`config.mk`:
```
export PLATFORM = ihp-sg13g2
export DESIGN_NAME = arb_mux_rr
export DESIGN_NICKNAME = d
export VERILOG_FILES = /design/src/rtl/arb_mux_rr.sv
export SDC_FILE = /design/constraint.sdc
export NUM_CORES = 1
export LEC_CHECK = 0
export BUFFER_PORTS_ARGS = -buffer_cell sg13g2_buf_2
export CORE_MARGIN = 22
export CORE_UTILIZATION = 45
export CTS_BUF_LIST = sg13g2_buf_4
export CTS_CLUSTER_DIAMETER = 80
export DETAILED_ROUTE_END_ITERATION = 10
export PLACE_DENSITY = 0.84
export SETUP_SLACK_MARGIN = 0.15
export SYNTH_ARGS = -nofsm -noshare
export SYNTH_HDL_FRONTEND = slang
export SYNTH_SLANG_ARGS = --single-unit
```
`constraint.sdc`:
```
create_clock -name clk -period 1.6 [get_ports clk]
set_input_delay 0.32 -clock clk [delete_from_list [all_inputs] [get_ports clk]]
set_output_delay 0.32 -clock clk [all_outputs]
set_load 0.005 [all_outputs]
```
`src/rtl/arb_mux_rr.sv`:
```
// N-channel arbiter feeding a single registered output stage with valid/ready handshakes.
// Define ARB_MUX_RR_EN for round-robin arbitration; by default the lowest valid index wins.
module arb_mux_rr #(
    parameter int WIDTH = 32,
    parameter int N     = 4,
    localparam int SW   = (N > 2) ? $clog2(N) : 1
) (
    input  logic                 clk,
    input  logic                 reset,
    input  logic [N-1:0]         in_valid,
    input  logic [N*WIDTH-1:0]   in_data,
    output logic [N-1:0]         in_ready,
    output logic                 out_valid,
    input  logic                 out_ready,
    output logic [WIDTH-1:0]     out_data,
    output logic [SW-1:0]        out_sel
);

    logic             load_en;
    logic [N-1:0]     grant;
    logic [SW-1:0]    grant_idx;
    logic             grant_any;
    logic [WIDTH-1:0] grant_data;

    // The stage can take a word whenever it is empty or being drained this cycle.
    assign load_en  = ~out_valid | out_ready;
    assign in_ready = reset ? '0 : (grant & {N{load_en}});

`ifdef ARB_MUX_RR_EN
    logic [SW-1:0] ptr;

    // Search starts one past the last winner and wraps at N-1, so idx never reaches N.
    always_comb begin
        logic [SW-1:0] idx;
        // NOTE: every combinational output gets a default before any branch; a path
        // that leaves one unassigned would infer a latch.
        grant     = '0;
        grant_idx = '0;
        grant_any = 1'b0;
        idx       = (ptr == SW'(N - 1)) ? '0 : ptr + 1'b1;
        for (int k = 0; k < N; k++) begin
            if (!grant_any && in_valid[idx]) begin
                grant[idx] = 1'b1;
                grant_idx  = idx;
                grant_any  = 1'b1;
            end
            idx = (idx == SW'(N - 1)) ? '0 : idx + 1'b1;
        end
    end

    always_ff @(posedge clk or posedge reset) begin
        if (reset) begin
            ptr <= SW'(N - 1);
        end else if (load_en && grant_any) begin
            ptr <= grant_idx;
        end
    end
`else
    always_comb begin
        grant     = '0;
        grant_idx = '0;
        grant_any = 1'b0;
        for (int k = 0; k < N; k++) begin
            if (!grant_any && in_valid[k]) begin
                grant[k]  = 1'b1;
                grant_idx = SW'(k);
                grant_any = 1'b1;
            end
        end
    end
`endif

    // grant is one-hot or zero, so at most one term of this mux is live.
    always_comb begin
        grant_data = '0;
        for (int i = 0; i < N; i++) begin
            if (grant[i]) begin
                grant_data = in_data[i*WIDTH +: WIDTH];
            end
        end
    end

    always_ff @(posedge clk or posedge reset) begin
        // NOTE: sequential state uses non-blocking assignments so every register
        // samples pre-edge values regardless of statement order.
        if (reset) begin
            out_valid <= 1'b0;
            out_data  <= '0;
            out_sel   <= '0;
        end else if (load_en) begin
            out_valid <= grant_any;
            if (grant_any) begin
                out_data <= grant_data;
                out_sel  <= grant_idx;
            end
        end
    end

endmodule

```
* After elaboration in Yosys (flattened, before gate mapping)
Cells that the tools add are included.
** Operators by class
- Add/sub/neg operators :: 0
- Eq/ne operators :: 0
- Muxes and demuxes :: 15
- Shift-type cells :: 0
- Reduce and logical (&&, ||, !) cells :: 7
- Multiply operators :: 0
- Order comparisons :: 0
- Bitwise operators :: 3
- Divide/modulo/power cells :: 0
** Operator list (count)
- 32-bit 2-to-1 mux :: 4
- 1-bit 2-to-1 mux :: 8
- 4-bit bitwise AND :: 1
- 2-bit 2-to-1 mux :: 2
- 4-bit 2-to-1 mux :: 1
- 1-bit logical AND :: 3
- 1-bit zero test :: 3
- 2-bit AND reduction :: 1
- 1-bit NOT :: 1
- 1-bit OR :: 1
** Word-level totals
- Output and inout port bits :: 39
- Input port bits :: 135
- RAM bits :: 0
- Memories :: 0
- Latch bits :: 0
- Bits in read-only memories :: 0
- Flip-flop bits (word level) :: 35

* Longest topological paths before layout
Gate-level depths: netlist of run 1.
- Depth after elaboration :: 12
- Depth in mapped cells :: 7
- Gate-level depth less buffers :: 4

* Least setup slack after synthesis of run 1
OpenSTA, ideal clock, no wires.
- Kind :: input-to-output
- Start point :: input port reset
- End point :: output port in_ready[1]
- Arrival time :: 1.167 ns
- Data required time :: 1.280 ns
- Path buffers :: 0
- Stages :: 3
- Setup slack :: 0.113 ns
- Path through :: inv_1 -> nand2_1 -> nor3_1
** On the way
- Longest elaborated chain between the ends :: 1
** Ends and longest elaborated chain
- start, declared :: RTL line 9 : input logic reset,
- 4-bit 2-to-1 mux :: RTL line 27 : assign in_ready = reset ? '0 : (grant & {N{load_en}});
- end, declared :: RTL line 12 : output logic [N-1:0] in_ready,
No other way between the ends.

* Final worst setup path of run 1
- Start point :: input port in_valid[1]
- End point :: output port in_ready[2]
** On the way
- Longest elaborated chain between the ends :: 7
** Ends and longest elaborated chain
- start, declared :: RTL line 10 : input logic [N-1:0] in_valid,
- 1-bit logical AND :: RTL line 64 : if (!grant_any && in_valid[k]) begin
- 1-bit 2-to-1 mux :: RTL line 64
- 1-bit zero test :: RTL line 64
- 1-bit logical AND :: RTL line 64
- 1-bit 2-to-1 mux :: RTL line 64
- 4-bit bitwise AND :: RTL line 27
- 4-bit 2-to-1 mux :: RTL line 27
No other way between the ends.

==> run_results.csv, run 1 <==
group,metric,value,unit
status,status,"finished clean",
run,maxCapViolations,0,
critical_path,critPathLaunchType,"input pin",
critical_path,critPathKind,"in -> out",
cts,cts_setup_buffers,0,
critical_path,path_cells,"buf_2, buf_1, nand2b_1, nor3_1, buf_2",
global_route,grt_max_degree,9,
drt,wl_metal3,6350,um
place,dp_hpwl,12200,um
die,coreArea,8580,um^2
power,p_leak,204,nW
logic_synthesis,yosysSeqAreaShare,42.3,%
drt,drt_iter0_drc,251,
cts,postCtsHoldBufs,0,
cts,cts_sinks,35,
drt,via_count,2860,
cells_and_area,diodes,0,
timing,fin_crit_sh,79.7,%
critical_path,critPathSlowestCell,"nand2b_1",
cts,clkLatencyLatePin,0.23,ns
power,clockPowerShare,19.7,%
global_route,grt_pass1_vias,2928,
logic_synthesis,syn_inst,308,
die,well_tap_count,0,
power,power.switching,0.473,mW
cells_and_area,nets,647,
timing,hold_ws,0.294,ns
cells_and_area,final_cell_mix,"buf_2 (173), inv_1 (74), o21ai_1 (67)",
power,ir_drop,7510,uV
die,die-area,19300,um^2
die,dieHeight,139,um
timing,hold_viol_final,0,
timing,fin_skew,0.00447,ns
timing,drv_fanout,0,
drt,drt-metal2-wl,7330,um
cts,cts_resized,0,
place,gp_congestion,0.636,
timing,setup_viol,0,
critical_path,crit_top_cell,"buf_2",
logic_synthesis,yosysWarnings,1,
drt,metal4_length,549,um
cts,htree_levels,3,
critical_path,path_max_fanout,6,
drt,routed_wl,14200,um
global_route,overflow,0,
cts,cts_tree,"done",
critical_path,worst_setup_path_end_kind,"output pin",
logic_synthesis,synth-seq-cells,35,
drt,antenna_left,0,
global_route,track_usage,9.94,%
die,die_x,139,um
timing,fmax,0.784,GHz
cts,root_buffer,"buf_4",
global_route,antenna_found_initial,0,
place,dpl_cell_area,5710,um^2
cells_and_area,drive_gt1_share,36.1,%
cells_and_area,area_growth,44.6,%
critical_path,crit_family,"buffers and inverters",
timing,rsz0062_at_grt,"no",
place,pre_cts_ws,0.158,ns
critical_path,max_stage_delay,0.19,ns
cts,cts_buffers,9,
drt,highest_layer,"Metal4",
drt,wire_per_inst,27.6,um
die,initial_core_util,47.3,%
logic_synthesis,synth_cell_types,17,
power,pwr-share-seq,59.9,%
cells_and_area,layout_commonest_cell,"buf_2",
cts,clk_pin_slew_worst_paths,0.04,ns
place,port_buffers,173,
global_route,grt_pass1_wl,20700,um
power,powerDensity,373,nW/um^2
timing,drv_slew,0,
drt,drt_pass1_iterations,4,
timing,worst_slew_pin_slew,0.265,ns
logic_synthesis,synth_area,4060,um^2
timing,fin_ws,0.325,ns
drt,viasPerCell,5.55,
timing,period_needed,1.28,ns
power,combPwrFrac,20.4,%
timing,tns,0,ns
logic_synthesis,syn_nets,443,
timing,slew_headroom,89.4,%
logic_synthesis,syn_area_per_cell,13.2,um^2
power,p_int,1.72,mW
critical_path,critPathRequiredTime,1.28,ns
power,p_sw_share,21.6,%
cts,clock_path_buffers,2,
hold_path,hold_path.class,"in -> reg",
die,ios,174,
drt,remaining_drc_errors,0,
die,rows,24,
cells_and_area,postLayoutCellArea,5870,um^2
critical_path,crit_buf_inv,3,
critical_path,cp.arrival,0.96,ns
synth_stat cells, drive strengths merged:
| master | count | area share (%) |
|---|---|---|
| a21oi | 64 | 14 |
| a22oi | 33 | 8.8 |
| and3 | 1 | 0.31 |
| buf | 25 | 6.8 |
| dfrbpq | 35 | 42 |
| inv | 70 | 9.4 |
| nand2 | 3 | 0.54 |
| nand2b | 2 | 0.45 |
| nor2 | 2 | 0.36 |
| nor2b | 1 | 0.22 |
| nor3 | 2 | 0.45 |
| nor4 | 2 | 0.81 |
| o21ai | 67 | 15 |
| or2 | 1 | 0.22 |
metal layers:
metal | up-vias | global-route usage [%]
Metal1 | 1482 | -
Metal2 | 1292 | 24.7
Metal3 | 86 | 15.7
Metal4 | 0 | 0.507
Metal5 | - | 0
cell families (layout without fill, tap and decap cells):
| family | count (synthesis) | after routing | synth area share (%) |
|---|---|---|---|
| buf+inv | 95 | 302 | 16.2 |
| flops | 35 | 35 | 42.3 |
| simple gates | 14 | 14 | 3.36 |
| compound gates | 164 | 164 | 38.1 |
worst min-delay path: stages:
cell	delay [ns]
buf_2	0.06
a21oi_1	0.06
a22oi_1	0.05
stage by stage:
| stage | std cells | util, % | power (mW) |
|---|---|---|---|
| floorplan | 308 | - | 1.50 |
| global placement | 501 | 66.6 | 1.75 |
| detailed placement | 501 | 66.6 | 1.77 |
| CTS | 515 | 68.4 | 2.20 |
| global route | 515 | 68.4 | 2.29 |
| finish | 515 | 68.4 | 2.19 |
area by class of cell:
cell class,instances,area (um^2)
Fill cell,474,2710
Timing Repair Buffer,218,1930
Sequential cell,35,1710
Multi-Input combinational cell,178,1680
Inverter,70,383
Clock buffer,9,131
Clock inverter,5,27.2
sequential cells by signal, indices dropped and copies added (netlist names):
name,count
out_data,32
out_sel,2
out_valid,1
final timing paths:
check                           slack [ns]  depth (start not counted)                        to                    start
worst min-delay path                  0.29                          3  out_data[16]$_DFFE_PP0P_             in_data[112]
worst min register to register        0.30                          2   out_data[1]$_DFFE_PP0P_  out_data[1]$_DFFE_PP0P_
worst max register to register        0.52                          6  out_data[19]$_DFFE_PP0P_    out_valid$_DFFE_PP0P_
max in group asynchronous             0.67                          4  out_data[25]$_DFFE_PP0P_                    reset
worst max-delay path                  0.32                          5               in_ready[2]              in_valid[1]
min in group asynchronous             0.36                          2     out_valid$_DFFE_PP0P_                    reset
power groups by stage:
stage          clock network [mW]  registers, mW  logic, mW
2_1_floorplan                   0           1.32      0.185
3_3_place_gp                    0           1.32      0.435
3_5_place_dp                    0           1.32      0.449
4_1_cts                     0.439           1.31      0.449
5_1_grt                     0.475           1.32      0.494
6_report                    0.431           1.31      0.446
Power figures use the tool's default switching activity.
==> run 2: changes to the inputs <==
==> constraint.sdc (replaced) <==
create_clock -name clk -period 1.34 [get_ports clk]
set_input_delay 0.268 -clock clk [delete_from_list [all_inputs] [get_ports clk]]
set_output_delay 0.268 -clock clk [all_outputs]
set_load 0.005 [all_outputs]
==> run_results.csv, run 2 (synthesis gave the netlist of run 1 again) <==
group,metric,value,unit
die,die-area,19300,um^2
status,status,"finished clean",
critical_path,worstReg2RegEnd,"out_data[10]$_DFFE_PP0P_",
cts,clock_path_buffers,2,
die,die_x,139,um
critical_path,rrSetupSlack,0.29,ns
cts,cts_tree,"done",
critical_path,critPathRequiredTime,1.07,ns
critical_path,path_max_fanout,6,
cells_and_area,drive_gt1_share,37.5,%
cells_and_area,final_cell_mix,"buf_2 (180), inv_1 (74), o21ai_1 (67)",
drt,antenna_left,0,
cts,cts_buffers,9,
drt,drt_pass1_iterations,4,
drt,remaining_drc_errors,0,
global_route,grt_max_degree,9,
drt,via_count,2842,
critical_path,reg2regPathDepth,7,
power,p_sw_share,21.6,%
cts,postCtsHoldBufs,0,
cts,cts_sinks,35,
place,port_buffers,173,
power,clockPowerShare,19.4,%
drt,drt_iter0_drc,200,
power,pwr-share-seq,59.6,%
cells_and_area,fillers,459,
drt,viasPerCell,5.41,
power,p_total,2.63,mW
timing,period_needed,1.11,ns
timing,drv_fanout,0,
cts,root_buffer,"buf_4",
die,initial_core_util,47.3,%
power,powerDensity,439,nW/um^2
critical_path,critPathLaunchType,"flop",
cts,clk_pin_slew_worst_paths,0.04,ns
cells_and_area,largest_reg_flops,32,
timing,tns,0,ns
drt,routed_wl,13900,um
timing,fin_crit_sh,83.1,%
hold_path,hold_path.class,"in -> reg",
place,gp_congestion,0.608,
global_route,overflow,0,
cells_and_area,regMostFlops,"out_data",
drt,wire_per_inst,26.4,um
timing,fmax,0.898,GHz
die,well_tap_count,0,
run,maxCapViolations,0,
die,dieHeight,139,um
critical_path,cp.arrival,0.85,ns
timing,drv_slew,0,
critical_path,worst_setup_path_end_kind,"output pin",
place,dp_hpwl,12100,um
global_route,grt_pass1_vias,2863,
timing,setup_viol,0,
power,combPwrFrac,21.1,%
timing,worst_slew_pin_slew,0.225,ns
die,coreArea,8580,um^2
power,power.switching,0.568,mW
critical_path,crit_start,"out_valid$_DFFE_PP0P_",
cts,htree_levels,3,
cells_and_area,nets,657,
cells_and_area,diodes,0,
power,p_int,2.06,mW
power,p_leak,198,nW
power,ir_drop,6350,uV
cells_and_area,reg_top3,"out_data (32), out_sel (2), out_valid (1)",
die,ios,174,
critical_path,reg2reg_from,"out_valid$_DFFE_PP0P_",
timing,rsz0062_at_grt,"yes",
cts,cts_setup_buffers,0,
global_route,track_usage,9.58,%
timing,hold_viol_final,0,
die,rows,24,
timing,slew_headroom,91.0,%
critical_path,endpoint,"in_ready[2]",
critical_path,critPathKind,"reg -> out",
cells_and_area,layout_commonest_cell,"buf_2",
global_route,grt_pass1_wl,20100,um
global_route,antenna_found_initial,0,
cts,clkLatencyLatePin,0.22,ns
timing,fin_skew,0.00537,ns
cells_and_area,area_growth,47.6,%
-- run 2: cell count changes in the layout (fill, tap and decap cells not counted), sizes merged --
| cell | previous run | this run |
|---|---|---|
| buf | 227 | 237 |
-- run 2: worst max-delay path, cell delays in order, from the launching register on --
cell and delay [ns]:
dfrbpq_1 0.19, nand2b_1 0.13, nand2_2 0.10, nor3_1 0.10
buf_2 0.11
-- run 2: cell type report --
class / count / area (um^2) / share of cell area [%]
clock buffers: 9 / 131 / 2.18
clock inverters: 5 / 27.2 / 0.455
inverters: 70 / 383 / 6.39
repair buffers: 228 / 2040 / 34.2
multi-input cells: 178 / 1690 / 28.2
flip-flops and latches: 35 / 1710 / 28.6
-- run 2: what timing repair did --
item                                    CTS  global route
endpoints found under the setup margin    0             5
endpoints found under the hold margin     0             0
resized for setup                         0             2
-- run 2: worst min-delay path by stage --
stage | from | end | cells past startpoint
after floorplan | out_data[21]$_DFFE_PP0P_ | out_data[21]$_DFFE_PP0P_ | 2
after global placement | out_data[19]$_DFFE_PP0P_ | out_data[19]$_DFFE_PP0P_ | 2
after detailed placement | out_data[24]$_DFFE_PP0P_ | out_data[24]$_DFFE_PP0P_ | 2
after CTS | in_data[114] | out_data[18]$_DFFE_PP0P_ | 3
after global routing | in_data[114] | out_data[18]$_DFFE_PP0P_ | 3
final | in_data[114] | out_data[18]$_DFFE_PP0P_ | 3
-- run 2: stage by stage --
stage,instance area [um^2],util (%),worst slack (ns),hold WS [ns],cells
4_1_cts,5980,69.7,0.196,0.243,525
6_report,5990,69.8,0.227,0.250,525
5_1_grt,5990,69.8,0.136,0.241,525
3_5_place_dp,5820,67.9,0.0238,0.287,511
2_1_floorplan,4080,-,0.135,0.282,308
3_3_place_gp,5820,67.8,0.158,0.284,510
-- run 2: power by group through the flow --
| stage | clock network [mW] | logic (mW) | registers (mW) |
|---|---|---|---|
| 3_5_place_dp | 0 | 0.553 | 1.58 |
| 5_1_grt | 0.551 | 0.612 | 1.57 |
| 4_1_cts | 0.514 | 0.554 | 1.57 |
| 3_3_place_gp | 0 | 0.534 | 1.58 |
| 2_1_floorplan | 0 | 0.223 | 1.58 |
| 6_report | 0.510 | 0.554 | 1.57 |
-- run 2: routing by layer --
layer   up-vias  track usage [%]  share of wire (%)  wire length [um]
Metal4        0            0.265                4.1               562
Metal5        -                0                  0                 0
Metal2     1237             24.1                 51              7120
Metal3       91             15.1                 45              6180
Metal1     1514                -                  -                 -
==> run 3: changes to the inputs <==
==> constraint.sdc (replaced) <==
create_clock -name clk -period 1.05 [get_ports clk]
set_input_delay 0.21 -clock clk [delete_from_list [all_inputs] [get_ports clk]]
set_output_delay 0.21 -clock clk [all_outputs]
set_load 0.005 [all_outputs]
==> run_results.csv, run 3 (synthesis gave the netlist of run 1 again) <==
group,metric,value,unit
drt,wl_metal3,6090,um
timing,worst_slew_pin_slew,0.240,ns
timing,rsz0062_at_grt,"yes",
critical_path,reg2regPathDepth,7,
place,dp_hpwl,12300,um
drt,routed_wl,14800,um
timing,slew_headroom,90.4,%
hold_path,min_path_cells,3,
cts,clock_path_buffers,2,
timing,fin_crit_sh,92.8,%
cells_and_area,layout_commonest_cell,"buf_2",
drt,viasPerCell,5.71,
critical_path,worst_setup_path_end_kind,"flop",
cells_and_area,largest_reg_flops,32,
power,combPwrFrac,24.8,%
global_route,grt_max_degree,9,
cells_and_area,drive_gt1_share,47.9,%
power,ir_drop,7500,uV
hold_path,hp-start,"in_data[123]",
die,ios,174,
global_route,track_usage,9.83,%
drt,wire_per_inst,28.1,um
die,die_x,139,um
cts,cts_buffers,9,
global_route,antenna_found_initial,0,
cells_and_area,final_cell_mix,"buf_2 (179), inv_1 (74), o21ai_1 (67)",
cts,htree_levels,3,
die,well_tap_count,0,
run,maxCapViolations,0,
cts,root_buffer,"buf_4",
power,p_sw_share,22.1,%
critical_path,reg2reg_from,"out_valid$_DFFE_PP0P_",
critical_path,critPathKind,"reg -> reg",
die,coreArea,8580,um^2
place,port_buffers,173,
cts,clkLatencyLatePin,0.22,ns
critical_path,cp.arrival,1.07,ns
drt,drt_pass1_iterations,4,
die,initial_core_util,47.3,%
timing,setup_viol,0,
drt,via_count,3015,
power,pwr-share-seq,56.5,%
timing,period_needed,0.975,ns
power,p_leak,180,nW
timing,fin_skew,0.00744,ns
critical_path,worstReg2RegEnd,"out_data[1]$_DFFE_PP0P_",
die,dieHeight,139,um
cts,clk_pin_slew_worst_paths,0.04,ns
hold_path,hold-path-endpoint,"out_data[27]$_DFFE_PP0P_",
timing,fmax,1.03,GHz
cells_and_area,reg_top3,"out_data (32), out_sel (2), out_valid (1)",
power,powerDensity,522,nW/um^2
drt,antenna_left,0,
cts,cts_tree,"done",
critical_path,critPathLaunchType,"flop",
timing,drv_fanout,0,
global_route,grt_pass1_wl,20500,um
timing,hold_ws,0.182,ns
place,gp_congestion,0.625,
power,p_int,2.76,mW
critical_path,critPathSlowestCell,"dfrbpq_2",
cells_and_area,fin_util,79.0,%
drt,metal4_length,1060,um
timing,hold_viol_final,0,
critical_path,rrSetupSlack,0.08,ns
timing,tns,0,ns
global_route,grt_pass1_vias,2856,
global_route,overflow,0,
timing,drv_slew,0,
drt,remaining_drc_errors,0,
critical_path,path_max_fanout,8,
critical_path,path_cells,"nor2b_2, or2_2, buf_2, buf_8, buf_16, a21oi_2, a22oi_1",
die,rows,24,
cells_and_area,diodes,0,
power,power.switching,0.784,mW
power,clockPowerShare,18.7,%
power,p_total,3.54,mW
cells_and_area,nets,660,
critical_path,max_stage_delay,0.20,ns
die,die-area,19300,um^2
hold_path,hold_path.class,"in -> reg",
drt,drt_iter0_drc,222,
cells_and_area,regMostFlops,"out_data",
drt,drt-metal2-wl,7670,um
status,status,"finished clean",
critical_path,critPathRequiredTime,1.15,ns
cts,cts_sinks,35,
cells_and_area,area_growth,67.1,%
==> run 3: final cells by class <==
| type | count | area [um^2] |
|---|---|---|
| repair buffers | 231 | 2650 |
| multi-input cells | 178 | 1870 |
| fillers | 365 | 1800 |
| flip-flops and latches | 35 | 1720 |
| inverters | 70 | 386 |
| clock buffers | 9 | 131 |
| clock inverters | 5 | 27.2 |
==> run 3: routing by layer <==
layer	track usage (%)	part of all wire, %
Metal5	0	0
Metal4	0.169	7.2
Metal3	14.4	41
Metal2	26.2	52
==> run 3: power groups by stage <==
stage	registers, mW	logic [mW]	clock network [mW]
floorplan	2.01	0.298	0
global placement	2.01	0.729	0
detailed placement	2.01	0.757	0
CTS	2.00	0.770	0.669
global route	2.01	0.950	0.725
finish	2.00	0.880	0.663
==> run 3: what timing repair did <==
item,4_1_cts,5_1_grt
setup buffers,3,5
resized for setup,8,36
hold buffers,0,0
setup endpoints to repair,27,33
pin swaps,3,5
==> run 3: worst max-delay path by stage <==
stage,to,slack (ns),startpoint
6_report,out_data[1]$_DFFE_PP0P_,0.08,out_valid$_DFFE_PP0P_
5_1_grt,out_data[1]$_DFFE_PP0P_,0.04,out_valid$_DFFE_PP0P_
3_5_place_dp,out_data[5]$_DFFE_PP0P_,-0.07,in_valid[1]
3_3_place_gp,out_data[2]$_DFFE_PP0P_,-0.006,in_valid[1]
2_1_floorplan,in_ready[3],-0.04,in_valid[1]
4_1_cts,in_ready[2],0.09,out_valid$_DFFE_PP0P_
==> run 3: through the flow <==
step                area [um^2]  std cells  worst slack [ns]
global placement           6090        506          -0.00577
finish                     6780        528            0.0752
detailed placement         6090        506           -0.0734
CTS                        6330        523            0.0858
global route               6780        528            0.0350
floorplan                  4200        308           -0.0364
==> run 3: critical path, delay by kind of cell, from the launching register on <==
family                 cells  cell delay [ns]
AO/OA/AOI/OAI              2             0.11
buffers and inverters      3             0.27
flip-flops                 1             0.20
AND/OR/NAND/NOR            2             0.28
